This design was run with a modified .lib file in place of the original IHP SG13G2 PDK's. Gate delays, capacitances and power were changed (see the excerpt below), so these are not the results of the original IHP SG13G2. The PDK's .lef, .gds and wire RC files are unchanged.

### config.mk
export PLATFORM = ihp-sg13g2
export DESIGN_NAME = zigzag_block_sequencer
export DESIGN_NICKNAME = d
export VERILOG_FILES = /design/src/rtl/zigzag_block_sequencer.sv
export SDC_FILE = /design/constraint.sdc
export NUM_CORES = 1
export LEC_CHECK = 0
export ABC_AREA = 1
export BUFFER_PORTS_ARGS = -buffer_cell sg13g2_buf_2
export CAP_MARGIN = 30
export CORE_AREA = 18 18 384 387
export CTS_CLUSTER_SIZE = 7
export DETAILED_ROUTE_END_ITERATION = 7
export DIE_AREA = 0 0 402 405
export LIB_FILES = /design/modified/sg13g2_stdcell_typ_1p20V_25C.lib
export MAX_ROUTING_LAYER = Metal4
export RECOVER_POWER = 50
export SKIP_LAST_GASP = 1
export SLEW_MARGIN = 10
export SYNTH_ARGS = -nofsm -noshare
export SYNTH_HDL_FRONTEND = slang
export SYNTH_SLANG_ARGS = --single-unit
### constraint.sdc
create_clock -name clock -period 0.8 [get_ports clock]
set_input_delay 0.04 -clock clock [delete_from_list [all_inputs] [get_ports clock]]
set_output_delay 0.04 -clock clock [all_outputs]
set_load 0.02 [all_outputs]
### src/rtl/zigzag_block_sequencer.sv
// Sequences eight row writes into the 64x8 zigzag buffer, fires the reorder,
// captures the zigzag block and hands it downstream over valid/ready.
module zigzag_block_sequencer #(
  parameter int ZZ_LATENCY  = 1,
  parameter int COUNT_WIDTH = 16
) (
  input  logic                   clock,
  input  logic                   reset,
  input  logic                   flush,
  input  logic                   s_row_valid,
  input  logic [63:0]            s_row_data,
  output logic                   s_row_ready,
  output logic [7:0]             buf_matrix_row,
  output logic [63:0]            buf_row_data,
  output logic                   buf_input_data_enable,
  output logic                   buf_zigzag_enable,
  input  logic [511:0]           buf_zigzag_in,
  output logic                   m_block_valid,
  output logic [511:0]           m_block_data,
  input  logic                   m_block_ready,
  output logic [COUNT_WIDTH-1:0] block_count,
  output logic                   busy
);

  typedef enum logic [1:0] {FILL, ISSUE, WAIT, OUT} state_t;

  localparam logic [3:0] LAT = 4'(ZZ_LATENCY);

  state_t                 state_q;
  logic [2:0]             row_cnt_q;
  logic [3:0]             wait_cnt_q;
  logic [2:0]             row_idx_q;
  logic [63:0]            row_data_q;
  logic                   wr_en_q;
  logic                   zz_en_q;
  logic                   m_valid_q;
  logic [511:0]           m_data_q;
  logic [COUNT_WIDTH-1:0] blk_cnt_q;

  always_ff @(posedge clock) begin
    if (reset) begin
      state_q    <= FILL;
      row_cnt_q  <= '0;
      wait_cnt_q <= '0;
      row_idx_q  <= '0;
      row_data_q <= '0;
      wr_en_q    <= 1'b0;
      zz_en_q    <= 1'b0;
      m_valid_q  <= 1'b0;
      m_data_q   <= '0;
      blk_cnt_q  <= '0;
    end else begin
      wr_en_q <= 1'b0;
      zz_en_q <= 1'b0;
      if (flush) begin
        // an output handshake coinciding with flush still counts
        if (m_valid_q && m_block_ready) blk_cnt_q <= blk_cnt_q + COUNT_WIDTH'(1);
        state_q    <= FILL;
        row_cnt_q  <= '0;
        wait_cnt_q <= '0;
        m_valid_q  <= 1'b0;
      end else begin
        case (state_q)
          FILL: if (s_row_valid) begin
            wr_en_q    <= 1'b1;
            row_idx_q  <= row_cnt_q;
            row_data_q <= s_row_data;
            row_cnt_q  <= row_cnt_q + 3'd1;
            if (row_cnt_q == 3'd7) state_q <= ISSUE;
          end
          // first ISSUE cycle overlaps the row-7 write; strobe goes out on the second
          ISSUE: if (!zz_en_q) begin
            zz_en_q <= 1'b1;
          end else begin
            state_q    <= WAIT;
            wait_cnt_q <= LAT;
          end
          WAIT: begin
            wait_cnt_q <= wait_cnt_q - 4'd1;
            if (wait_cnt_q == 4'd1) begin
              m_data_q  <= buf_zigzag_in;
              m_valid_q <= 1'b1;
              state_q   <= OUT;
            end
          end
          OUT: if (m_block_ready) begin
            m_valid_q <= 1'b0;
            blk_cnt_q <= blk_cnt_q + COUNT_WIDTH'(1);
            state_q   <= FILL;
          end
          default: state_q <= FILL;
        endcase
      end
    end
  end

  assign s_row_ready           = ~reset & (state_q == FILL);
  assign busy                  = ~((state_q == FILL) && (row_cnt_q == 3'd0));
  assign buf_matrix_row        = reset ? 8'd0  : {5'd0, row_idx_q};
  assign buf_row_data          = reset ? 64'd0 : row_data_q;
  assign buf_input_data_enable = wr_en_q & ~reset;
  assign buf_zigzag_enable     = zz_en_q & ~reset;
  assign m_block_valid         = m_valid_q & ~reset;
  assign m_block_data          = m_data_q;
  assign block_count           = blk_cnt_q;

endmodule
### ihp-sg13g2_excerpts/config.mk
# Some lines of ihp-sg13g2/config.mk
# A value set with ?= is a default, which the design's own settings replace.
export DONT_USE_CELLS += \
sg13g2_lgcp_1 \
sg13g2_sighold \
sg13g2_slgcp_1 \
sg13g2_dfrbp_2
export IO_PLACER_V ?= Metal2
export IO_PLACER_H ?= Metal3
export CORE_MARGIN ?= 17.5
export PLACE_DENSITY ?= 0.65
export MIN_ROUTING_LAYER    ?= Metal2
export MAX_ROUTING_LAYER    ?= Metal5
### ihp-sg13g2_excerpts/tech.lef
# Some lines of ihp-sg13g2/lef/sg13g2_tech.lef
LAYER Metal2
  TYPE ROUTING ;
  DIRECTION VERTICAL ;
  PITCH 0.48 ;
  WIDTH 0.20 ;
END Metal2
LAYER Metal3
  TYPE ROUTING ;
  DIRECTION HORIZONTAL ;
  PITCH 0.42 ;
  WIDTH 0.20 ;
END Metal3
LAYER Metal4
  TYPE ROUTING ;
  DIRECTION VERTICAL ;
  PITCH 0.48 ;
  WIDTH 0.20 ;
END Metal4
LAYER Metal5
  TYPE ROUTING ;
  DIRECTION HORIZONTAL ;
  PITCH 0.42 ;
  WIDTH 0.20 ;
END Metal5
# Some lines of ihp-sg13g2/lef/sg13g2_stdcell.lef
SITE CoreSite
  CLASS CORE ;
  SIZE 0.48 BY 3.78 ;
END CoreSite
### ihp-sg13g2_excerpts/setRC.tcl
# Some lines of ihp-sg13g2/setRC.tcl
# Resistance in kohm and capacitance in pF, per um of wire. Final timing uses extracted values instead.
set_layer_rc -layer Metal2 -resistance 2.53519E-03 -capacitance 1.69121E-04
set_layer_rc -layer Metal3 -resistance 1.54329E-03 -capacitance 1.82832E-04
set_layer_rc -layer Metal4 -resistance 6.31424E-04 -capacitance 1.66454E-04
set_layer_rc -layer Metal5 -resistance 6.84051E-04 -capacitance 8.57431E-05
set_wire_rc -signal -resistance 2.07259E-03 -capacitance 1.73072E-04
set_wire_rc -clock -resistance 2.48603E-03 -capacitance 1.44812E-04
### ihp-sg13g2_excerpts/modified/cells.lib
/* modified .lib (not the original values) */
/* An excerpt, not the whole library; the values are the modified ones that the flow read. It holds,
   for a selection of cell families, the type with the most instances after synthesis of run 1. It
   also covers part of the worst setup path after layout of run 1. Delay tables are given for some
   arcs of that path, cut to the rows and columns near its slews and loads. The other tables are
   samples, cut to their first index points. Everything else is left out. */
/* /design/modified/sg13g2_stdcell_typ_1p20V_25C.lib (modified) */
library (sg13g2_stdcell_typ_1p20V_25C) {
  delay_model : table_lookup;
  capacitive_load_unit (1,pf);
  leakage_power_unit : "1pW";
  time_unit : "1ns";
  voltage_unit : "1V";
  input_threshold_pct_fall : 50;
  input_threshold_pct_rise : 50;
  nom_voltage : 1.2;
  output_threshold_pct_fall : 50;
  output_threshold_pct_rise : 50;
  slew_lower_threshold_pct_fall : 20;
  slew_lower_threshold_pct_rise : 20;
  slew_upper_threshold_pct_fall : 80;
  slew_upper_threshold_pct_rise : 80;
  power_lut_template (POWER_7x7ds1) {
    variable_1 : input_transition_time;
    variable_2 : total_output_net_capacitance;
  }
  lu_table_template (TIMING_DELAY_7x7ds1) {
    variable_1 : input_net_transition;
    variable_2 : total_output_net_capacitance;
  }
  power_lut_template (passive_POWER_7x1ds1) {
    variable_1 : input_transition_time;
  }
  cell (sg13g2_a21oi_1) {
    area : 9.072;
    cell_leakage_power : 92.7264;
    pin (Y) {
      direction : "output";
      function : "!((A1*A2)+B1)";
      timing () {
        related_pin : "A1";
        timing_sense : negative_unate;
        timing_type : combinational;
        cell_rise (TIMING_DELAY_7x7ds1) {
          index_1 ("0.0186, 0.0966");
          index_2 ("0.001, 0.0234, 0.039");
          values ( \
            "0.0258006, 0.0982867, 0.147805", \
            "0.0399563, 0.116139, 0.16589" \
          );
        }
      }
    }
    pin (A1) {
      direction : "input";
      capacitance : 0.00213988;
    }
    pin (A2) {
      direction : "input";
      capacitance : 0.00216514;
    }
    pin (B1) {
      direction : "input";
      capacitance : 0.00204359;
    }
  }
  cell (sg13g2_and3_1) {
    area : 12.7008;
    cell_leakage_power : 74.7976;
    pin (X) {
      direction : "output";
      function : "(A*B*C)";
      timing () {
        related_pin : "B";
        timing_sense : positive_unate;
        timing_type : combinational;
        cell_rise (TIMING_DELAY_7x7ds1) {
          index_1 ("0.0186, 0.0966, 0.174");
          index_2 ("0.001, 0.0234, 0.039");
          values ( \
            "0.083248, 0.14664, 0.183689", \
            "0.109016, 0.173014, 0.210093", \
            "0.128147, 0.193544, 0.230706" \
          );
        }
      }
    }
    pin (A) {
      direction : "input";
      capacitance : 0.00238358;
    }
    pin (B) {
      direction : "input";
      capacitance : 0.00236355;
    }
    pin (C) {
      direction : "input";
      capacitance : 0.00237113;
    }
  }
  cell (sg13g2_buf_1) {
    area : 7.2576;
    cell_leakage_power : 77.2219;
    pin (X) {
      direction : "output";
      function : "A";
      internal_power () {
        related_pin : "A";
        rise_power (POWER_7x7ds1) {
          index_1 ("0.0186, 0.0966, 0.174");
          index_2 ("0.001, 0.0234, 0.039");
          values ( \
            "0.00588585, 0.00630815, 0.00629731", \
            "0.00560634, 0.00595248, 0.00603159", \
            "0.00564547, 0.0058994, 0.00590828" \
          );
        }
      }
    }
    pin (A) {
      direction : "input";
      capacitance : 0.00178808;
    }
  }
  cell (sg13g2_buf_8) {
    area : 23.5872;
    pin (X) {
      direction : "output";
      function : "A";
      timing () {
        related_pin : "A";
        timing_sense : positive_unate;
        timing_type : combinational;
        cell_rise (TIMING_DELAY_7x7ds1) {
          index_1 ("0.0186, 0.0966");
          index_2 ("0.001, 0.1872");
          values ( \
            "0.0379919, 0.0875235", \
            "0.0637014, 0.114033" \
          );
        }
      }
    }
    pin (A) {
      direction : "input";
      capacitance : 0.00676697;
    }
  }
  cell (sg13g2_dfrbpq_1) {
    area : 48.9888;
    cell_leakage_power : 490.095;
    pin (Q) {
      direction : "output";
      function : "IQ";
      timing () {
        related_pin : "CLK";
        timing_sense : non_unate;
        timing_type : rising_edge;
        cell_fall (TIMING_DELAY_7x7ds1) {
          index_1 ("0.0186, 0.0966");
          index_2 ("0.001, 0.0234");
          values ( \
            "0.149656, 0.202844", \
            "0.186137, 0.239447" \
          );
        }
      }
    }
    pin (CLK) {
      direction : "input";
      capacitance : 0.00279738;
      internal_power () {
        rise_power (passive_POWER_7x1ds1) {
          index_1 ("0.0186, 0.0966, 0.174");
          values ( \
            "0.0131457, 0.012686, 0.0127174" \
          );
        }
      }
    }
    pin (D) {
      direction : "input";
      capacitance : 0.00143382;
    }
    pin (RESET_B) {
      direction : "input";
      capacitance : 0.00513753;
    }
    ff (IQ,IQN) {
      clear : "RESET_B'";
      clocked_on : "CLK";
      next_state : "D";
    }
  }
  cell (sg13g2_inv_1) {
    area : 5.4432;
    cell_leakage_power : 35.2818;
    pin (Y) {
      direction : "output";
      function : "!(A)";
      timing () {
        related_pin : "A";
        timing_sense : negative_unate;
        timing_type : combinational;
        cell_rise (TIMING_DELAY_7x7ds1) {
          index_1 ("0.0186, 0.0966, 0.174");
          index_2 ("0.001, 0.0234, 0.039");
          values ( \
            "0.0129558, 0.053485, 0.0807263", \
            "0.025095, 0.0802488, 0.108575", \
            "0.0311594, 0.101449, 0.133079" \
          );
        }
      }
    }
    pin (A) {
      direction : "input";
      capacitance : 0.00306817;
    }
  }
  cell (sg13g2_nand2_1) {
    area : 7.2576;
    cell_leakage_power : 81.2456;
    pin (Y) {
      direction : "output";
      function : "!(A*B)";
    }
    pin (A) {
      direction : "input";
      capacitance : 0.00216445;
    }
    pin (B) {
      direction : "input";
      capacitance : 0.00223359;
    }
  }
  cell (sg13g2_nand2_2) {
    area : 10.8864;
    pin (Y) {
      direction : "output";
      function : "!(A*B)";
      timing () {
        related_pin : "B";
        timing_sense : negative_unate;
        timing_type : combinational;
        cell_fall (TIMING_DELAY_7x7ds1) {
          index_1 ("0.0186, 0.0966, 0.174");
          index_2 ("0.001, 0.0468, 0.078");
          values ( \
            "0.0264964, 0.105216, 0.157745", \
            "0.0453108, 0.134421, 0.187515", \
            "0.0558738, 0.159345, 0.214845" \
          );
        }
      }
    }
    pin (A) {
      direction : "input";
      capacitance : 0.00419372;
    }
    pin (B) {
      direction : "input";
      capacitance : 0.00428485;
    }
  }
  cell (sg13g2_nor2_1) {
    area : 7.2576;
    cell_leakage_power : 70.485;
    pin (Y) {
      direction : "output";
      function : "!(A+B)";
      timing () {
        related_pin : "A";
        timing_sense : negative_unate;
        timing_type : combinational;
        cell_rise (TIMING_DELAY_7x7ds1) {
          index_1 ("0.0186, 0.0966");
          index_2 ("0.001, 0.0234");
          values ( \
            "0.0247493, 0.102021", \
            "0.0387103, 0.120384" \
          );
        }
      }
      internal_power () {
        related_pin : "B";
        rise_power (POWER_7x7ds1) {
          index_1 ("0.0186, 0.0966");
          index_2 ("0.001, 0.0234, 0.039");
          values ( \
            "0.00171762, 0.00203889, 0.00204082", \
            "0.00165348, 0.00184412, 0.00187143" \
          );
        }
      }
    }
    pin (A) {
      direction : "input";
      capacitance : 0.00273661;
    }
    pin (B) {
      direction : "input";
      capacitance : 0.00262715;
    }
  }
  cell (sg13g2_tiehi) {
    area : 7.2576;
    cell_leakage_power : 39.4849;
    pin (L_HI) {
      direction : "output";
      function : "1";
    }
  }
  cell (sg13g2_xnor2_1) {
    area : 14.5152;
    cell_leakage_power : 122.703;
    pin (Y) {
      direction : "output";
      function : "!(A^B)";
      timing () {
        related_pin : "A";
        timing_sense : non_unate;
        timing_type : combinational;
        cell_rise (TIMING_DELAY_7x7ds1) {
          index_1 ("0.0186, 0.0966");
          index_2 ("0.001, 0.0234, 0.039");
          values ( \
            "0.042429, 0.145404, 0.215551", \
            "0.0639115, 0.170495, 0.240926" \
          );
        }
      }
    }
    pin (A) {
      direction : "input";
      capacitance : 0.00522826;
    }
    pin (B) {
      direction : "input";
      capacitance : 0.00473213;
    }
  }
}
Results with the modified .lib:
Cells and area after synthesis of run 1, for the excerpt's cell types
Instances and area
  nor2_1: count 1133, total area 8222.9 µm²
  dfrbpq_1: count 607, total area 29736.2 µm²
  buf_1: count 97, total area 704.0 µm²
  inv_1: count 97, total area 528.0 µm²
  a21oi_1: count 75, total area 680.4 µm²
  nand2_1: count 8, total area 58.1 µm²
  nand2_2: count 3, total area 32.7 µm²
  buf_8: count 2, total area 47.2 µm²
  xnor2_1: count 2, total area 29.0 µm²
  and3_1: count 2, total area 25.4 µm²
  tiehi: count 1, total area 7.3 µm²
  other types (16): count 746, total area 7054.2 µm²
  total: count 2773, total area 47125.3 µm²

Slew, load and delay along the final worst setup path of run 1
Extracted parasitics: loads include the wires, and delays are computed at the effective capacitance, not at the whole load.
Launch
  kind: register -> register
  clock arrival at the launching flip-flop: 0.1925 ns
Arcs
  dfrbpq_1: arc CLK -> Q, transitions rise -> fall, wire delay to the input 0.0000 ns, input slew 0.0156 ns, fanout 2, load 0.0065 pF, arc delay 0.1613 ns
  nor2_1: arc A -> Y, transitions fall -> rise, wire delay to the input 0.0000 ns, input slew 0.0284 ns, fanout 1, load 0.0040 pF, arc delay 0.0367 ns
  and3_1: arc B -> X, transitions rise -> rise, wire delay to the input 0.0000 ns, input slew 0.0304 ns, fanout 2, load 0.0088 pF, arc delay 0.1093 ns
  nand2_2: arc B -> Y, transitions rise -> fall, wire delay to the input 0.0001 ns, input slew 0.0440 ns, fanout 2, load 0.0082 pF, arc delay 0.0456 ns
  nor2_2: arc B -> Y, transitions fall -> rise, wire delay to the input 0.0001 ns, input slew 0.0302 ns, fanout 2, load 0.0133 pF, arc delay 0.0428 ns
  buf_8: arc A -> X, transitions rise -> rise, wire delay to the input 0.0002 ns, input slew 0.0422 ns, fanout 3, load 0.0528 pF, arc delay 0.0586 ns
  buf_2: arc A -> X, transitions rise -> rise, wire delay to the input 0.0023 ns, input slew 0.0268 ns, fanout 1, load 0.0080 pF, arc delay 0.0481 ns
  buf_8: arc A -> X, transitions rise -> rise, wire delay to the input 0.0001 ns, input slew 0.0190 ns, fanout 5, load 0.0718 pF, arc delay 0.0546 ns
  buf_16: arc A -> X, transitions rise -> rise, wire delay to the input 0.0037 ns, input slew 0.0332 ns, fanout 8, load 0.0574 pF, arc delay 0.0501 ns
  buf_2: arc A -> X, transitions rise -> rise, wire delay to the input 0.0009 ns, input slew 0.0190 ns, fanout 5, load 0.0290 pF, arc delay 0.0671 ns
  nor2_1: arc B -> Y, transitions rise -> fall, wire delay to the input 0.0006 ns, input slew 0.0464 ns, fanout 1, load 0.0097 pF, arc delay 0.0313 ns
  nor3_1: arc B -> Y, transitions fall -> rise, wire delay to the input 0.0001 ns, input slew 0.0293 ns, fanout 1, load 0.0126 pF, arc delay 0.1047 ns
At the end point
  arrival: 1.0110 ns
  required time: 0.9056 ns
  path slack: -0.1054 ns

Results with the modified .lib:
==> summary.md, run 1 <==
| Metric | Value |
|---|---|
| Status | `complete, but fails checks` |
| Violated checks | `fanout limit, setup timing` |
| Synth warn | `1` |
| Fraction of layout cells with a size suffix above 1 | `31.2%` |
| Initial Utilization | `35.1%` |
| Most numerous cell in the Yosys netlist | `nor2_1` |
| Tap cells | `0` |
| Synthesis-stage register bit count | `607` |
| Post-placement cell count | `4784` |
| Total negative slack | `-14.24 ns` |
| Std-Cell Rows | `97` |
| Worst path bufs/invs | `5` |
| Die W | `402 um` |
| Port bufs | `1180` |
| First-iteration detailed-routing DRC count | `2649` |
| H-Tree Depth | `4` |
| CP Capture Type | `register` |
| Synth area leader | `dfrbpq_1` |
| Num ports | `1186` |
| Clock transition at path regs | `0.02 ns` |
| Worst-Skew Late Latency | `0.25 ns` |
| Root Buffer | `buf_16` |
| Yosys top cell area share | `63.1%` |
| Clock skew | `0.0533 ns` |
| Final hold vios | `0` |
| Slowest cell on the critical path | `dfrbpq_1` |
| Worst setup path start | `wait_cnt_q[1]$_SDFFE_PP0P_` |
| Sequential-to-total area share from yosys stat | `63.1%` |
| First-pass DRT Iterations | `5` |
| Startpoint Class | `register` |
| Post-DP HPWL | `128000 um` |
| PwrDens | `1000 nW/um^2` |
| Crit path DAT | `1.01 ns` |
| Required @ worst endpoint | `0.91 ns` |
| Worst hold path class | `input pin to register` |
| Routed len/inst | `33.1 um` |
| Slew HR | `93.7%` |
| Final core utilization | `63.4%` |
| Largest cells by area after synthesis | `dfrbpq_1 63%, nor2_1 17%, nor3_1 10%` |
| Die ar. | `163000 um^2` |
| Minimum hold slack | `0.113 ns` |
| # diodes | `0` |
| Setup ws final | `-0.105 ns` |
| Worst path max stage delay | `0.16 ns` |
| Slew Viols, Final | `0` |
| Initial antenna violation count | `0` |
| Layout net count | `6113` |
| Design area | `85100 um^2` |
| Max clock buf depth | `3` |
| Worst r2r src | `wait_cnt_q[1]$_SDFFE_PP0P_` |
| Worst VDD drop | `36000 uV` |
| Final Cycle Share | `113%` |
| Place WS | `-0.359 ns` |
| Maxcap violations | `0` |
| Number of global-route vias before repair | `29900` |
| Top cells by count, synth | `1133 x nor2_1, 607 x dfrbpq_1, 531 x nor3_1` |
| Sink Count | `607` |
| Critical path's top delay family | `simple AND/OR/NAND/NOR gates` |
| Filler instances | `6149` |
| Num CTS Buffers | `104` |
| Core Box Area | `134000 um^2` |
| Gr usage total | `18.2%` |
| Peak Freq | `1100 MHz` |
| Final Total Pwr | `85.2 mW` |
| Largest net degree at the start of global routing | `17` |
| Residual DRC | `0` |
| Global-route wire length before repair | `246000 um` |
| Synth Instances | `2773` |
| Synth Flop Type | `dfrbpq_1` |
| P_leak | `2810 nW` |
| DRT Wirelength | `184000 um` |
| RSZ-0062 raised after global routing | `true` |
| Netlist cell types | `27` |
| Area grow syn2layout | `80.6%` |
| Setup violations, final | `486` |
| Crit path kind | `register to register` |
| Crit path max fanout | `8` |
| Max-fanout violation count | `1` |
| DR vias/cell | `5.44` |
| Final min period | `0.905 ns` |
| CTS tree | `built` |
| Worst-margin pin slew | `0.157 ns` |
| Post-Syn Area | `47100 um^2` |
| Min-delay src | `reset` |
| Vias | `30200` |
| Syn Area/Cell | `17.0 um^2` |
| Grt total ovfl | `0` |
| Final GP Congestion | `0.790` |
| DP Area | `63700 um^2` |
| Crit-path cells | `nor2_1 -> and3_1 -> nand2_2 -> nor2_2 -> buf_8 -> buf_2 -> buf_8 -> buf_16 -> buf_2 -> nor2_1 -> nor3_1` |
| Die extent in y | `405 um` |
| Detail Route Antenna Nets | `0` |
| Layout Cells excl Fill | `5553` |
power breakdown:
part	switching [mW]	total [mW]	internal (mW)
clock	9.46	30.8	21.3
combinational	2.03	4.86	2.83
sequential	0.0396	49.5	49.5
total	11.5	85.2	73.7
layer usage:
layer,track usage (%),vias up,routed length (um)
Metal1,-,14300,-
Metal2,32.4,14300,93200
Metal3,20.3,1610,75600
Metal4,1.49,0,14900
Metal5,-,-,0
what timing repair did:
| action | 4_1_cts | 5_1_grt |
|---|---|---|
| endpoints found under the hold margin | 579 | 1 |
| pin swaps | 19 | 74 |
| gates resized for setup | 404 | 557 |
| setup endpoints to repair | 581 | 588 |
| setup buffers | 27 | 39 |
| hold buffers | 579 | 1 |
registers in the layout (all words and copies together) (netlist names):
signal	count
row_data_q	64
block_count	16
m_block_data	512
state_q	2
m_valid_q	1
wr_en_q	1
zz_en_q	1
wait_cnt_q	4
row_cnt_q	3
row_idx_q	3
cell usage in the layout, fill, tap and decap left out:
cell | synthesis | layout
buf_2 | 91 | 944
nor2_1 | 1133 | 867
tiehi | 1 | 607
dfrbpq_1 | 607 | 601
dlygate4sd3_1 | 0 | 580
buf_1 | 97 | 536
nor3_1 | 531 | 419
nor2_2 | 2 | 268
buf_16 | 1 | 189
nor3_2 | 7 | 119
buf_8 | 2 | 105
inv_1 | 97 | 92
nor2b_1 | 71 | 69
a21oi_2 | 2 | 50
buf_4 | 29 | 35
a21oi_1 | 75 | 27
inv_2 | 1 | 6
nand2_2 | 3 | 6
dfrbpq_2 | 0 | 6
nand2_1 | 8 | 5
tielo | 1 | 5
a22oi_1 | 4 | 4
and3_1 | 2 | 2
nor2b_2 | 0 | 2
nand3_1 | 2 | 2
xnor2_1 | 2 | 2
nand4_1 | 1 | 1
inv_8 | 0 | 1
nand3b_1 | 1 | 1
nor4_2 | 1 | 1
a221oi_1 | 1 | 1
kinds of logic after synthesis:
kind of cell / synth area share, %
other cells: 0.0308
simple gates: 29.7
compound gates: 1.63
xor+xnor: 0.0616
buf+inv: 5.47
flops: 63.1
worst register-to-register path, stage by stage (launching register included):
cell and delay, ns:
dfrbpq_1 0.16, nor2_1 0.04, and3_1 0.11, nand2_2 0.05, nor2_2 0.04, buf_8 0.06
buf_2 0.05, buf_8 0.05, buf_16 0.05, buf_2 0.07, nor2_1 0.03, nor3_1 0.10
cell type report:
class                           instances  area (um^2)  share of cell area, %
Clock buffer                          126         5220                   6.13
Clock inverter                          1         7.26                0.00853
Inverter                               98          555                  0.653
Multi-Input combinational cell       1846        16900                   19.8
Sequential cell                       607        29700                   35.0
Tie cell                              612         4440                   5.22
Timing Repair Buffer                 2263        28300                   33.2
final timing paths:
path                                          to  slack [ns]  cells past startpoint
setup / recovery  m_block_data[486]$_SDFFE_PP0P_       -0.11                     11
hold / removal    m_block_data[332]$_SDFFE_PP0P_        0.11                      3
setup reg to reg  m_block_data[486]$_SDFFE_PP0P_       -0.11                     11
hold reg to reg   m_block_data[204]$_SDFFE_PP0P_        0.24                      2
No activity file was read; power rests on OpenSTA's default activity.
==> run 2: changes to the inputs <==
- BUFFER_PORTS_ARGS: -buffer_cell sg13g2_buf_2 -> -buffer_cell sg13g2_buf_4
- CELL_PAD_IN_SITES_DETAIL_PLACEMENT: unset -> 0
- CELL_PAD_IN_SITES_GLOBAL_PLACEMENT: unset -> 1
- CORE_AREA: 18 18 384 387 -> unset
- CORE_UTILIZATION: unset -> 34
- DIE_AREA: 0 0 402 405 -> unset
- PLACE_DENSITY_LB_ADDON: unset -> 0.1
Results with the modified .lib:
==> run 2 against run 1 <==
The run still ends with fanout limit, setup timing unresolved. Wire length down 4.9%. Fmax up 4.2%. Sequential power about the same. Global-route usage down 0.55 points. Clock power about the same. Core utilization up 2.1 points. Cell count unchanged. Clock skew down 0.045 ns. Combinational power up 9.7%. Critical path type unchanged. Critical endpoint is now m_block_data[68]$_SDFFE_PP0P_.
==> summary.md, run 2 (same netlist as run 1, synthesis figures left out) <==
| Metric | Value |
|---|---|
| Status | `complete, but fails checks` |
| Violated checks | `fanout limit, setup timing` |
| CTS tree | `built` |
| Critical path's top delay family | `buffers and inverters` |
| First-pass DRT Iterations | `5` |
| Sw Share | `13.3%` |
| Core Box Area | `138000 um^2` |
| Initial Utilization | `34.2%` |
| Crit path kind | `register to register` |
| Num ports | `1186` |
| Post-DP HPWL | `137000 um` |
| Initial antenna violation count | `3` |
| DR vias/cell | `4.97` |
| Setup violations, final | `426` |
| Clock Power Share | `35.8%` |
| CP Capture Type | `register` |
| Global-route wire length before repair | `237000 um` |
| Clock skew | `0.00878 ns` |
| Post-placement cell count | `4802` |
| Maxcap violations | `0` |
| Die W | `407 um` |
| Routed len/inst | `31.5 um` |
| Worst r2r src | `wait_cnt_q[3]$_SDFFE_PP0P_` |
| Number of global-route vias before repair | `28900` |
| Max-fanout violation count | `1` |
| Slew HR | `93.6%` |
| H-Tree Depth | `4` |
| Area grow syn2layout | `91.8%` |
| Startpoint Class | `register` |
| Crit path max fanout | `7` |
| Final core utilization | `65.6%` |
| Setup ws final | `-0.0686 ns` |
| P_leak | `2790 nW` |
| Share of total power in combinational logic | `6.2%` |
| Fraction of layout cells with a size suffix above 1 | `31.2%` |
| DP Area | `70200 um^2` |
| Num CTS Buffers | `104` |
| Crit-path cells | `nor2_2 -> and3_1 -> nand2_2 -> nor2_2 -> buf_8 -> inv_8 -> buf_16 -> buf_2 -> buf_8 -> buf_2 -> nor2_1 -> nor3_1` |
| First-iteration detailed-routing DRC count | `1440` |
| Sink Count | `607` |
| Largest net degree at the start of global routing | `17` |
| Commonest non-fill, non-tap cell in the layout | `buf_4` |
| Final GP Congestion | `0.808` |
| Residual DRC | `0` |
| Sw power | `11.4 mW` |
| Final hold vios | `0` |
| Root Buffer | `buf_16` |
| Final Cycle Share | `109%` |
| Worst hold path class | `input pin to register` |
| Sequential share of power | `57.9%` |
| Max clock buf depth | `3` |
| Setup slack, reg-to-reg | `-0.07 ns` |
| Worst-Skew Late Latency | `0.21 ns` |
| Required @ worst endpoint | `0.90 ns` |
| Port bufs | `1180` |
| RSZ-0062 raised after global routing | `true` |
| Worst-margin pin slew | `0.161 ns` |
| Crit path DAT | `0.97 ns` |
| Worst VDD drop | `30700 uV` |
| Worst path max stage delay | `0.17 ns` |
| Final min period | `0.869 ns` |
| Layout Cells excl Fill | `5553` |
| Peak Freq | `1150 MHz` |
| Design area | `90400 um^2` |
| Pint | `74.1 mW` |
| Clock transition at path regs | `0.02 ns` |
| Layout net count | `6119` |
| Die extent in y | `407 um` |
| Std-Cell Rows | `98` |
| Gr usage total | `17.7%` |
| DRT Wirelength | `175000 um` |
| Die ar. | `166000 um^2` |
| Grt total ovfl | `0` |
| Tap cells | `0` |
| Slew Viols, Final | `0` |
| Vias | `27600` |
| Max FFs per register | `512` |
| PwrDens | `946 nW/um^2` |
| Worst setup path start | `wait_cnt_q[3]$_SDFFE_PP0P_` |
| Detail Route Antenna Nets | `0` |
| Most frequent cells in the layout | `901 x buf_4, 838 x nor2_1, 607 x tiehi` |
| Worst path bufs/invs | `6` |
| Min-delay src | `flush` |
| Slowest cell on the critical path | `dfrbpq_1` |
run 2: changes by cell type in the layout (fill, tap and decap cells not counted), moves of 16 or more:
cell,delta
buf_4,+866
buf_2,-864
a21oi_1,+47
a21oi_2,-47
nor2_1,-29
nor2_2,+29
buf_16,+28
buf_8,-27
nor3_1,-16
nor3_2,+16
run 2: cell type report:
type / count / area, um^2
Antenna cell: 3 / 16.3
Clock buffer: 117 / 5150
Clock inverter: 1 / 7.26
Fill cell: 6497 / 47400
Inverter: 98 / 552
Multi-Input combinational cell: 1846 / 16800
Sequential cell: 607 / 29700
Tie cell: 612 / 4440
Timing Repair Buffer: 2269 / 33600
run 2: metal layers:
layer | vias up | wire (um) | track usage [%]
Metal1 | 14300 | - | -
Metal2 | 12700 | 92600 | 31.2
Metal3 | 522 | 77600 | 21.0
Metal4 | 0 | 4550 | 0.0981
Metal5 | - | 0 | -
run 2: repair_timing:
| action | CTS | global route |
|---|---|---|
| endpoints found under the hold margin | 581 | 0 |
| setup endpoints to repair | 588 | 592 |
| setup buffers | 6 | 48 |
| hold buffers | 579 | 0 |
| resized for setup | 305 | 674 |
| pin swaps | 15 | 129 |
| cloned | 0 | 0 |
run 2: worst paths after layout:
path / cells after the start / to
setup / recovery: 12 / m_block_data[68]$_SDFFE_PP0P_
hold / removal: 6 / block_count[0]$_SDFFE_PP0P_
setup reg to reg: 12 / m_block_data[68]$_SDFFE_PP0P_
hold reg to reg: 2 / m_block_data[150]$_SDFFE_PP0P_
run 2: through the flow:
step                setup slack (ns)  hold slack (ns)  setup TNS [ns]  total power [mW]
floorplan                    -0.0181            0.106         -0.0272              50.7
global placement              -0.361            0.152         -155.47              52.9
detailed placement            -0.381            0.152         -161.67              52.9
CTS                          -0.0903          0.00905          -32.24              85.5
global route                  -0.148           0.0320          -47.36              87.1
finish                       -0.0686           0.0555           -9.38              85.5
run 2: worst min-delay path: cells and delay by family:
| family | cells | cell delay, ns |
|---|---|---|
| AO/OA/AOI/OAI | 2 | 0.06 |
| buffers and inverters | 3 | 0.11 |
| AND/OR/NAND/NOR | 1 | 0.02 |
run 2: power groups by stage:
stage          clock, mW  combinational, mW  sequential [mW]
2_1_floorplan          0              0.912             49.8
3_3_place_gp           0               3.15             49.8
3_5_place_dp           0               3.16             49.8
4_1_cts             30.8               5.16             49.5
5_1_grt             31.9               5.67             49.5
6_report            30.6               5.33             49.5
==> run 3: changes to the inputs <==
- PLACE_DENSITY: unset -> 0.89
- PLACE_DENSITY_LB_ADDON: 0.1 -> unset
Results with the modified .lib:
==> run 3 against run 2 <==
The run still ends with fanout limit, setup timing unresolved. Flip-flop and latch count is the same. Register-to-register slack lost 0.05 ns. Critical path type unchanged. Non-clock buffer count shrank 31. Via count grew 14%.
==> summary.md, run 3 (same netlist as run 1, synthesis figures left out) <==
| Metric | Value |
|---|---|
| Most frequent cells in the layout | `907 x nor2_1, 889 x buf_4, 607 x tiehi` |
| Setup ws final | `-0.119 ns` |
| R2r worst-path depth | `9` |
| Layout Cells excl Fill | `5527` |
| Layout net count | `6088` |
| Num CTS Buffers | `104` |
| Crit path DAT | `0.99 ns` |
| Worst path bufs/invs | `3` |
| Initial antenna violation count | `3` |
| RSZ-0062 raised after global routing | `true` |
| Clock skew | `0.00975 ns` |
| Max-fanout violation count | `1` |
| Final Cycle Share | `115%` |
| DR vias/cell | `5.68` |
| Global-route wire length before repair | `264000 um` |
| Max clock buf depth | `3` |
| Crit-path cells | `nor2_2 -> and3_1 -> nand2_2 -> nor2_2 -> buf_8 -> buf_1 -> buf_1 -> nor2_1 -> nor3_1` |
| Final core utilization | `64.5%` |
| WP depth | `9` |
| Worst-margin pin slew | `0.175 ns` |
| Setup violations, final | `566` |
| Required @ worst endpoint | `0.87 ns` |
| Violated checks | `fanout limit, setup timing` |
| Slowest cell on the critical path | `dfrbpq_2` |
| P_leak | `2910 nW` |
| Fraction of layout cells with a size suffix above 1 | `29.4%` |
| Core Box Area | `138000 um^2` |
| Routed len/inst | `36.0 um` |
| Final min period | `0.919 ns` |
| Status | `complete, but fails checks` |
| Gr usage total | `19.4%` |
| Final GP Congestion | `0.819` |
| Worst r2r src | `wait_cnt_q[1]$_SDFFE_PP0P_` |
| First-pass DRT Iterations | `5` |
| Worst VDD drop | `17100 uV` |
| Grt total ovfl | `0` |
| DRT Wirelength | `199000 um` |
| Post-DP HPWL | `133000 um` |
| Clock transition at path regs | `0.02 ns` |
| Die W | `407 um` |
| Tap cells | `0` |
| Slew Viols, Final | `0` |
| Maxcap violations | `0` |
| Worst-Skew Late Latency | `0.21 ns` |
| Critical Path End | `m_block_data[107]$_SDFFE_PP0P_` |
| Sink Count | `607` |
| Critical path's top delay family | `simple AND/OR/NAND/NOR gates` |
| PwrDens | `971 nW/um^2` |
| Largest net degree at the start of global routing | `17` |
| Crit path max fanout | `8` |
| Detail Route Antenna Nets | `0` |
| Crit path kind | `register to register` |
| Vias | `31400` |
| Reg-to-reg critical path endpoint | `m_block_data[107]$_SDFFE_PP0P_` |
| CTS tree | `built` |
| Initial Utilization | `34.2%` |
| Number of global-route vias before repair | `30600` |
| Commonest non-fill, non-tap cell in the layout | `nor2_1` |
| Worst path max stage delay | `0.17 ns` |
| Setup slack, reg-to-reg | `-0.12 ns` |
| Std-Cell Rows | `98` |
| First-iteration detailed-routing DRC count | `2688` |
| Worst hold path class | `input pin to register` |
| Slew HR | `93.0%` |
| Die ar. | `166000 um^2` |
| Num ports | `1186` |
| Root Buffer | `buf_16` |
| Residual DRC | `0` |
| Startpoint Class | `register` |
| Peak Freq | `1090 MHz` |
| Final hold vios | `0` |
| Post-placement cell count | `4783` |
| H-Tree Depth | `4` |
| Port bufs | `1180` |
| Max FFs per register | `512` |
| Worst setup path start | `wait_cnt_q[1]$_SDFFE_PP0P_` |
| CP Capture Type | `register` |
| Area grow syn2layout | `88.5%` |
| Die extent in y | `407 um` |
[run 3: how the worst min path moves through the flow]
stage / start / endpoint / slack (ns) / cells past startpoint
global route: flush / block_count[0]$_SDFFE_PP0P_ / 0.01 / 6
floorplan: s_row_data[0] / row_data_q[0]$_SDFFE_PP0P_ / 0.11 / 2
global placement: s_row_data[35] / row_data_q[35]$_SDFFE_PP0P_ / 0.15 / 3
detailed placement: s_row_data[25] / row_data_q[25]$_SDFFE_PP0P_ / 0.15 / 3
CTS: flush / block_count[0]$_SDFFE_PP0P_ / 0.003 / 6
finish: flush / block_count[0]$_SDFFE_PP0P_ / 0.06 / 6
[run 3: layer usage]
| metal | part of all wire (%) | wire, um | global-route usage (%) | vias to the layer above |
|---|---|---|---|---|
| Metal4 | 8.2 | 16300 | 0.878 | 0 |
| Metal1 | - | - | - | 14200 |
| Metal5 | 0 | 0 | - | - |
| Metal2 | 52 | 104000 | 36.5 | 15400 |
| Metal3 | 40 | 78800 | 20.5 | 1779 |
[run 3: per-stage QoR]
stage	area [um^2]	hold slack (ns)	power [mW]	setup WS, ns	setup TNS, ns
finish	88800	0.0574	86.3	-0.119	-28.30
global route	88800	0.0109	87.8	-0.193	-72.20
CTS	88500	0.00293	85.5	-0.103	-45.61
detailed placement	70100	0.149	52.9	-0.346	-121.03
global placement	70100	0.148	52.9	-0.307	-110.78
floorplan	51600	0.106	50.7	-0.0181	-0.0272
[run 3: final cells by class]
cell class                 instances  area [um^2]
inverter                          98          552
fill                            5939        49000
timing repair buffer            2238        32600
tie                              612         4440
antenna                            3         16.3
multi-input combinational       1846        16300
clock buffer                     122         5190
sequential                       607        29700
clock inverter                     1         7.26
[run 3: power breakdown]
group | switching, mW | internal [mW] | total (mW)
sequential | 0.0464 | 49.5 | 49.5
combinational | 2.13 | 3.48 | 5.62
clock | 9.84 | 21.3 | 31.2
total | 12.0 | 74.3 | 86.3
[run 3: tightest hold or removal path, delay by kind of cell]
kind                   cells  cell delay, ns
buffers and inverters      3            0.11
AO/OA/AOI/OAI              2            0.06
AND/OR/NAND/NOR            1            0.02
[run 3: what timing repair did]
action,4_1_cts,5_1_grt
resized for setup,532,329
pin swaps,35,35
setup buffers,19,22
hold buffers,579,0
setup endpoints to repair,589,592
hold endpoints to repair,579,0
